==> src/rtl/fetch_unit.sv <==
// Instruction fetch stage: owns the PC, issues single-word req/ack reads to
// instruction memory and presents each word downstream with a valid/stall handshake.
module fetch_unit #(
    parameter logic [15:0] RESET_PC = 16'h0000
) (
    input  logic        clk,
    input  logic        reset,
    input  logic        enable,
    input  logic        stall,
    input  logic        branch_en,
    input  logic [15:0] branch_addr,
    output logic        mem_req,
    output logic [15:0] mem_addr,
    input  logic        mem_ack,
    input  logic [15:0] mem_rdata,
    output logic [15:0] instr,
    output logic [15:0] instr_pc,
    output logic        instr_valid,
    output logic [15:0] pc
);

    typedef enum logic [1:0] {IDLE, FETCH, HOLD} state_t;

    state_t      state_q;
    logic        kill_q;
    logic        mem_req_q;
    logic [15:0] mem_addr_q;
    logic [15:0] instr_q;
    logic [15:0] instr_pc_q;
    logic        instr_valid_q;
    logic [15:0] pc_q;

    always_ff @(posedge clk or posedge reset) begin
        if (reset) begin
            state_q       <= IDLE;
            kill_q        <= 1'b0;
            mem_req_q     <= 1'b0;
            mem_addr_q    <= RESET_PC;
            instr_q       <= 16'h0000;
            instr_pc_q    <= 16'h0000;
            instr_valid_q <= 1'b0;
            pc_q          <= RESET_PC;
        end else begin
            case (state_q)
                IDLE: begin
                    if (branch_en) pc_q <= branch_addr;
                    if (enable) begin
                        mem_req_q  <= 1'b1;
                        mem_addr_q <= branch_en ? branch_addr : pc_q;
                        state_q    <= FETCH;
                    end
                end
                FETCH: begin
                    // A branch never withdraws the request; it marks the in-flight word stale.
                    if (branch_en) begin
                        pc_q   <= branch_addr;
                        kill_q <= 1'b1;
                    end
                    if (mem_ack) begin
                        mem_req_q <= 1'b0;
                        if (kill_q || branch_en) begin
                            kill_q  <= 1'b0;
                            state_q <= IDLE;
                        end else begin
                            instr_q       <= mem_rdata;
                            instr_pc_q    <= mem_addr_q;
                            instr_valid_q <= 1'b1;
                            pc_q          <= mem_addr_q + 16'd1;
                            state_q       <= HOLD;
                        end
                    end
                end
                HOLD: begin
                    if (branch_en) begin
                        instr_valid_q <= 1'b0;
                        pc_q          <= branch_addr;
                        state_q       <= IDLE;
                    end else if (!stall) begin
                        instr_valid_q <= 1'b0;
                        if (enable) begin
                            mem_req_q  <= 1'b1;
                            mem_addr_q <= pc_q;
                            state_q    <= FETCH;
                        end else begin
                            state_q <= IDLE;
                        end
                    end
                end
                default: state_q <= IDLE;
            endcase
        end
    end

    assign mem_req     = mem_req_q;
    assign mem_addr    = mem_addr_q;
    assign instr       = instr_q;
    assign instr_pc    = instr_pc_q;
    assign instr_valid = instr_valid_q;
    assign pc          = pc_q;

endmodule
==> config.mk <==
export PLATFORM = asap7
export DESIGN_NAME = fetch_unit
export DESIGN_NICKNAME = d
export VERILOG_FILES = /design/src/rtl/fetch_unit.sv
export SDC_FILE = /design/constraint.sdc
export NUM_CORES = 1
export LEC_CHECK = 0
export ABC_AREA = 1
export CAP_MARGIN = 10
export CELL_PAD_IN_SITES_DETAIL_PLACEMENT = 1
export CELL_PAD_IN_SITES_GLOBAL_PLACEMENT = 2
export CORE_ASPECT_RATIO = 1.75
export CORE_MARGIN = 1
export CORE_UTILIZATION = 40
export CORNER = BC
export CTS_CLUSTER_SIZE = 40
export DETAILED_ROUTE_END_ITERATION = 8
export DONT_BUFFER_PORTS = 1
export PLACE_DENSITY = 0.85
export SKIP_LAST_GASP = 1
export SLEW_MARGIN = 20
export SYNTH_ARGS = -nofsm -noshare
export SYNTH_HDL_FRONTEND = slang
export SYNTH_SLANG_ARGS = --single-unit
==> constraint.sdc <==
# times in ps, capacitances in fF
create_clock -name clk -period 376 [get_ports clk]
set_input_delay 0 -clock clk [delete_from_list [all_inputs] [get_ports clk]]
set_output_delay 0 -clock clk [all_outputs]
set_load 0.5 [all_outputs]
==> results.py, run 1 <==
metrics = {
    "synth": {
        "synth_largest_area_cell": "DFFASRHQNx1",
        "ys_ff_latch": 69,
        "ys_seq_area_frac": 0.406,
        "syn_avg_cell_area_um2": 0.128,
        "netlist_area_um2": 64.4,
        "synth_cell_type_count": 28,
        "postSynthCellCount": 502,
        "synth_top_area_frac": 0.406,
        "ys.flop_type": "DFFASRHQNx1",
        "async_reset_ff_frac": 1.00,
        "ys_warn_count": 1,
        "synth_area_leaders": "DFFASRHQNx1 41%, NOR2x1 11%, AOI21x1 7.8%",
    },
    "floorplan": {
        "initial_core_util": 0.409,
        "dieWidth_um": 11.6,
        "io_pins": 104,
        "die-height_um": 18.8,
        "core_area_um2": 157,
        "design.die.area_um2": 218,
        "row_count": 61,
    },
    "sta": {
        "finalCriticalPeriod_ps": 306,
        "drv_slew": 0,
        "finalCritPeriodShare": 0.815,
        "hold_violations": 0,
        "rsz0062_at_grt": "no",
        "max_freq_mhz": 3260,
        "max_slew.worst_pin.slew_ps": 237,
        "setup_viol": 0,
        "finalSetupTns_ps": 0,
        "fin_worst_skew_ps": 3.33,
        "slew_headroom": 0.259,
    },
    "finish": {
        "diodes": 0,
        "final_layout_size_suffix_gt1_frac": 0.292,
        "layout_commonest_cell": "BUFx2",
        "fill_cells": 1186,
        "final_cell_mix": "140 x BUFx2, 82 x INVx1, 80 x NOR2x1",
        "fin_nets": 738,
        "area_growth_pct": 26.2,
        "final_core_util": 0.516,
    },
    "global_routing": {
        "use_m3": 0.233,
        "grt.m2_usage": 0.169,
        "gr-usage-all-layers": 0.0950,
        "grt-busiest-layer": "M3",
        "grt_start_max_net_pins": 70,
        "gr-total-overflow": 0,
        "grt_pass1_wl_um": 2610,
        "use_m4": 0.0273,
        "grt_pass1_vias": 5203,
    },
    "critical_path": {
        "critical_path_required_ps": 409,
        "cp_max_fo": 40,
        "worst_ep_arrival_time_ps": 339,
        "cp-end-kind": "flop",
        "critPathKind": "flop to flop",
        "critPathLaunchType": "flop",
    },
    "clock_network": {
        "cts_setup_buffers": 0,
        "clk_pin_slew_ps": 18,
        "cts.sinks": 69,
        "root_buffer": "BUFx4",
        "insertion_delay_ps": 48,
        "cts-resized-gates": 0,
        "cts_tree": "done",
        "cts_max_path_buffers": 2,
        "hold_buffers": 138,
        "cts_buffers": 9,
        "cts.htree.levels": 3,
    },
    "run_status": {
        "outcome": "finished clean",
    },
    "place": {
        "hpwl_um": 1110,
        "globalplace.congestion": 0.524,
        "port_buffers": 0,
    },
    "drt": {
        "routedWlPerCell_um": 1.99,
        "wl_m4_um": 114,
        "num_vias": 4993,
        "wl_m3_um": 935,
        "drt_iter0_markers": 104,
        "detail-route-antenna-nets": 0,
        "wirelength_um": 1650,
        "viasPerCell": 6.04,
        "drt_drc_violations_left": 0,
        "m2_length_um": 536,
        "drt-pass1-iter-count": 2,
    },
    "job": {
        "maxCapViolCount": 0,
    },
    "pwr": {
        "ir_drop_mv": 4.67,
        "leakagePower_nw": 37.2,
        "power_density_nw_per_um2": 16300,
    },
    "worst_hold_path": {
        "hold_class": "primary input to flop",
    },
}
-- per-stage QoR --
step / area [um^2] / power [W] / setup WS (ps) / cells / hold slack (ps)
floorplan: 67.4 / 0.000926 / 190 / 570 / 2.92
detailed placement: 69.0 / 0.000975 / 103 / 672 / 3.16
global route: 81.3 / 0.00138 / 62.3 / 827 / 0.0399
CTS: 81.2 / 0.00133 / 76.1 / 826 / 0.163
global placement: 69.0 / 0.000965 / 110 / 672 / 3.06
finish: 81.3 / 0.00133 / 69.6 / 827 / 0.330
-- worst paths after layout --
| path | from | cells past startpoint | slack [ps] | to |
|---|---|---|---|---|
| worst min register to register | pc[3]$_DFFE_PP0P_ | 1 | 47 | pc[3]$_DFFE_PP0P_ |
| worst max register to register | state_q[0]$_DFFE_PP0P_ | 8 | 70 | instr[3]$_DFFE_PP0P_ |
| worst min-delay path | enable | 3 | 0.3 | mem_addr[4]$_DFFE_PP0P_ |
| worst max-delay path | state_q[0]$_DFFE_PP0P_ | 8 | 70 | instr[3]$_DFFE_PP0P_ |
| max in group asynchronous | reset | 2 | 326 | instr_pc[12]$_DFFE_PP0P_ |
| min in group asynchronous | reset | 2 | 5 | pc[5]$_DFFE_PP0P_ |
-- power breakdown --
group,leakage (nW),internal (W),switching (W)
registers,7.86,0.000417,0.000108
clock network,1.84,0.000145,0.000102
logic,27.5,0.000262,0.000295
total,37.2,0.000824,0.000505
-- per-layer routing --
| layer | share of wire | vias to the layer above |
|---|---|---|
| M1 | - | 1905 |
| M2 | 0.33 | 2813 |
| M3 | 0.57 | 216 |
| M4 | 0.069 | 59 |
| M5 | 0.038 | 0 |
| M6 | 0 | 0 |
| M7 | 0 | - |
-- cells by family (layout without fill, tap and decap cells) --
family	count (synthesis)	after routing	share of synthesized area
xor+xnor	1	1	0.00249
flops	69	69	0.406
buf+inv	111	246	0.0967
other cells	1	69	0.000679
compound gates	136	136	0.219
simple gates	184	184	0.275
-- area by class of cell --
class,instances,area (um^2),area share
multi-input combinational,321,32.0,0.393
sequential,69,26.2,0.322
timing repair buffer,143,10.5,0.129
inverter,87,3.91,0.0481
tap,122,3.56,0.0438
tie,69,3.02,0.0371
clock buffer,15,2.10,0.0258
clock inverter,1,0.0729,0.000897
-- cell usage after synthesis (7+ instances only) --
cell type and number:
INVx1 83, NOR2x1 80, DFFASRHQNx1 69, AO21x1 57, NAND2x1 49, AOI21x1 43
OAI21x1 22, AND2x2 19, AND4x1 13, BUFx2 12, OA21x2 11, BUFx6f 7
NOR3x1 7
-- registers in the layout, indices dropped and copies added (netlist names) --
register     count
mem_req          1
mem_addr        16
kill_q           1
instr           16
instr_valid      1
state_q          2
pc              16
instr_pc        16
-- critical path: stages, from the launching register on --
cell and delay [ps]:
DFFASRHQNx1 70, NOR2x2 39, NAND2x1 27, NOR2x2 34, BUFx3 49, NOR2x1 17
AO21x1 14, BUFx2 13, BUFx2 12
No activity file was read; power rests on OpenSTA's default activity.
==> run 2, diff against run 1 <==
ABC_AREA = 0   (was 1)
CORE_UTILIZATION = 37   (was 40)
PLACE_DENSITY = 0.82   (was 0.85)
clock period = 265 ps   (was 376 ps; I/O delays follow)
==> results.py, run 2 <==
metrics = {
    "run_status": {
        "outcome": "finished clean",
    },
    "critical_path": {
        "critPathKind": "flop to flop",
        "slowest_delay_ps": 62,
        "critical_path_required_ps": 298,
        "critPathTopFamily": "compound AO/OA/AOI/OAI gates",
        "cp-end-kind": "flop",
        "cp_common_cell": "BUFx2",
        "cp_num_buf_inv": 4,
        "critPathLaunchType": "flop",
        "worst_ep_arrival_time_ps": 287,
        "cp_max_fo": 32,
        "path_cells": "INVx1 -> OA21x2 -> NAND2x1 -> BUFx2 -> OA211x2 -> BUFx2 -> AOI21x1 -> BUFx2",
        "crit_slowest_cell": "DFFASRHQNx1",
    },
    "drt": {
        "detail-route-antenna-nets": 0,
        "drt_iter0_markers": 63,
        "num_vias": 4219,
        "wirelength_um": 1400,
        "drt-pass1-iter-count": 4,
        "drt_drc_violations_left": 0,
        "viasPerCell": 5.99,
        "routedWlPerCell_um": 1.99,
    },
    "pwr": {
        "power_frac_clock": 0.168,
        "switching_share": 0.341,
        "combPwrFrac": 0.415,
        "ir_drop_mv": 4.97,
        "p_switching_w": 0.000642,
        "fin_total_pwr_w": 0.00188,
        "power_density_nw_per_um2": 26500,
        "p_int_w": 0.00124,
        "leakagePower_nw": 35.2,
        "power_frac_seq": 0.418,
    },
    "clock_network": {
        "cts_max_path_buffers": 2,
        "cts-resized-gates": 0,
        "clk_pin_slew_ps": 17,
        "insertion_delay_ps": 47,
        "hold_buffers": 112,
        "cts_setup_buffers": 0,
        "cts.sinks": 69,
        "cts_buffers": 9,
        "root_buffer": "BUFx4",
        "cts.htree.levels": 3,
        "cts_tree": "done",
    },
    "sta": {
        "finalSetupTns_ps": 0,
        "hold-worst-slack_ps": 1.40,
        "slew_headroom": 0.515,
        "fin_worst_skew_ps": 3.12,
        "finalCriticalPeriod_ps": 254,
        "setup_viol": 0,
        "hold_violations": 0,
        "finalCritPeriodShare": 0.957,
        "rsz0062_at_grt": "no",
        "drv_slew": 0,
        "max_freq_mhz": 3940,
        "max_slew.worst_pin.slew_ps": 155,
    },
    "finish": {
        "diodes": 0,
        "fin_nets": 623,
        "final_layout_size_suffix_gt1_frac": 0.475,
        "layout_commonest_cell": "BUFx2",
        "final_cell_mix": "155 x BUFx2, 71 x INVx1, 69 x DFFASRHQNx1, 69 x TIEHIx1, 38 x OA21x2",
        "area_growth_pct": 36.0,
    },
    "synth": {
        "synth_cell_type_count": 29,
        "synthSimpleGateAreaFrac": 0.138,
        "synth_comb_area_leader": "compound AO/OA/AOI/OAI gates",
        "ys_seq_area_frac": 0.501,
        "syn_avg_cell_area_um2": 0.143,
        "synth_area_leaders": "DFFASRHQNx1 50%, OA21x2 7.4%, INVx1 6.0%",
        "postSynthCellCount": 365,
        "synth_top_area_frac": 0.501,
        "netlist_area_um2": 52.2,
        "ys_ff_latch": 69,
        "synth_most_common_cell": "INVx1",
        "synth_compound_area_frac": 0.243,
        "synth_xor_area_frac": 0.0218,
        "synthAdderAreaFrac": 0,
        "synth_common_cells": "72 x INVx1, 69 x DFFASRHQNx1, 38 x OA21x2, 34 x NAND2x1, 19 x OR2x2",
        "ys_warn_count": 1,
        "ys.flop_type": "DFFASRHQNx1",
        "synth_largest_area_cell": "DFFASRHQNx1",
        "async_reset_ff_frac": 1.00,
    },
    "floorplan": {
        "initial_core_util": 0.381,
        "die-height_um": 17.7,
        "row_count": 57,
        "core_area_um2": 137,
        "io_pins": 104,
        "design.die.area_um2": 194,
        "dieWidth_um": 11.0,
    },
    "place": {
        "port_buffers": 0,
        "globalplace.congestion": 0.532,
        "hpwl_um": 915,
    },
    "worst_hold_path": {
        "hold_class": "primary input to flop",
    },
    "global_routing": {
        "grt_pass1_wl_um": 2120,
        "grt_start_max_net_pins": 41,
        "gr-usage-all-layers": 0.0862,
        "gr-total-overflow": 0,
        "grt_pass1_vias": 4076,
    },
    "job": {
        "maxCapViolCount": 0,
    },
}
[run 2: cell count changes in the layout (fill, tap and decap cells not counted), moves of 8 or more]
cell     before  now
INVx1        82   71
AND4x1       13    0
AO21x1       57   13
AND2x2       19    6
AO22x1        0    8
NOR2x1       80    3
AOI21x1      43   18
OAI21x1      22    7
NAND2x1      49   34
OA211x2       0   18
OR2x2         1   19
BUFx2       140  155
OA21x2       11   38
[run 2: final timing paths]
check                                         from  depth (start not counted)  slack, ps                       end
min in group asynchronous                    reset                          6          5   mem_addr[2]$_DFFE_PP0P_
max                         state_q[0]$_DFFE_PP0P_                          8         11  mem_addr[12]$_DFFE_PP0P_
min                                   mem_rdata[8]                          5          1      instr[8]$_DFFE_PP0P_
min reg2reg                instr_pc[0]$_DFFE_PP0P_                          1         40   instr_pc[0]$_DFFE_PP0P_
max reg2reg                 state_q[0]$_DFFE_PP0P_                          8         11  mem_addr[12]$_DFFE_PP0P_
max in group asynchronous                    reset                          5        218   mem_addr[9]$_DFFE_PP0P_
[run 2: final cells by class]
class	count	area [um^2]
clock buffers	12	1.62
clock inverters	4	0.321
fillers	1012	66.2
inverters	72	3.16
multi-input cells	200	21.2
flip-flops and latches	69	26.2
well taps	114	3.32
tie cells	69	3.02
repair buffers	164	12.1
[run 2: kinds of logic (layout without fill, tap and decap cells)]
| family | count (synthesis) | in the layout |
|---|---|---|
| compound gates | 114 | 114 |
| buf+inv | 95 | 252 |
| simple gates | 79 | 79 |
| flops | 69 | 69 |
| xor+xnor | 7 | 7 |
| other cells | 1 | 69 |
[run 2: power by group through the flow]
stage / clock network [W] / registers [W] / logic (W)
after floorplan: 0 / 0.000772 / 0.000562
after global placement: 0 / 0.000796 / 0.000616
after detailed placement: 0 / 0.000799 / 0.000624
after CTS: 0.000320 / 0.000787 / 0.000754
after global routing: 0.000330 / 0.000800 / 0.000824
final: 0.000316 / 0.000786 / 0.000781
[run 2: routing by layer]
layer  vias to the layer above  wire length, um  track usage  part of all wire
M6                           0                0            0                 0
M1                        1563                -            -                 -
M4                          70              102       0.0259             0.073
M2                        2359              473        0.168              0.34
M3                         227              770        0.195              0.55
M7                           -                0            0                 0
M5                           0               58       0.0290             0.041
[run 2: per-stage QoR]
step,instance area (um^2),utilization,cells,setup slack (ps)
2_1_floorplan,55.2,-,433,54.1
3_5_place_dp,57.7,0.421,533,37.4
5_1_grt,71.0,0.517,704,2.81
4_1_cts,67.8,0.495,661,12.4
3_3_place_gp,57.7,0.421,533,41.3
6_report,71.0,0.517,704,11.4
[run 2: worst register-to-register path: cells and delay by family (launching register included)]
family          cells  stage delay [ps]
compound gates      3               94
buf+inv             4               73
flops               1               62
simple gates        1               13
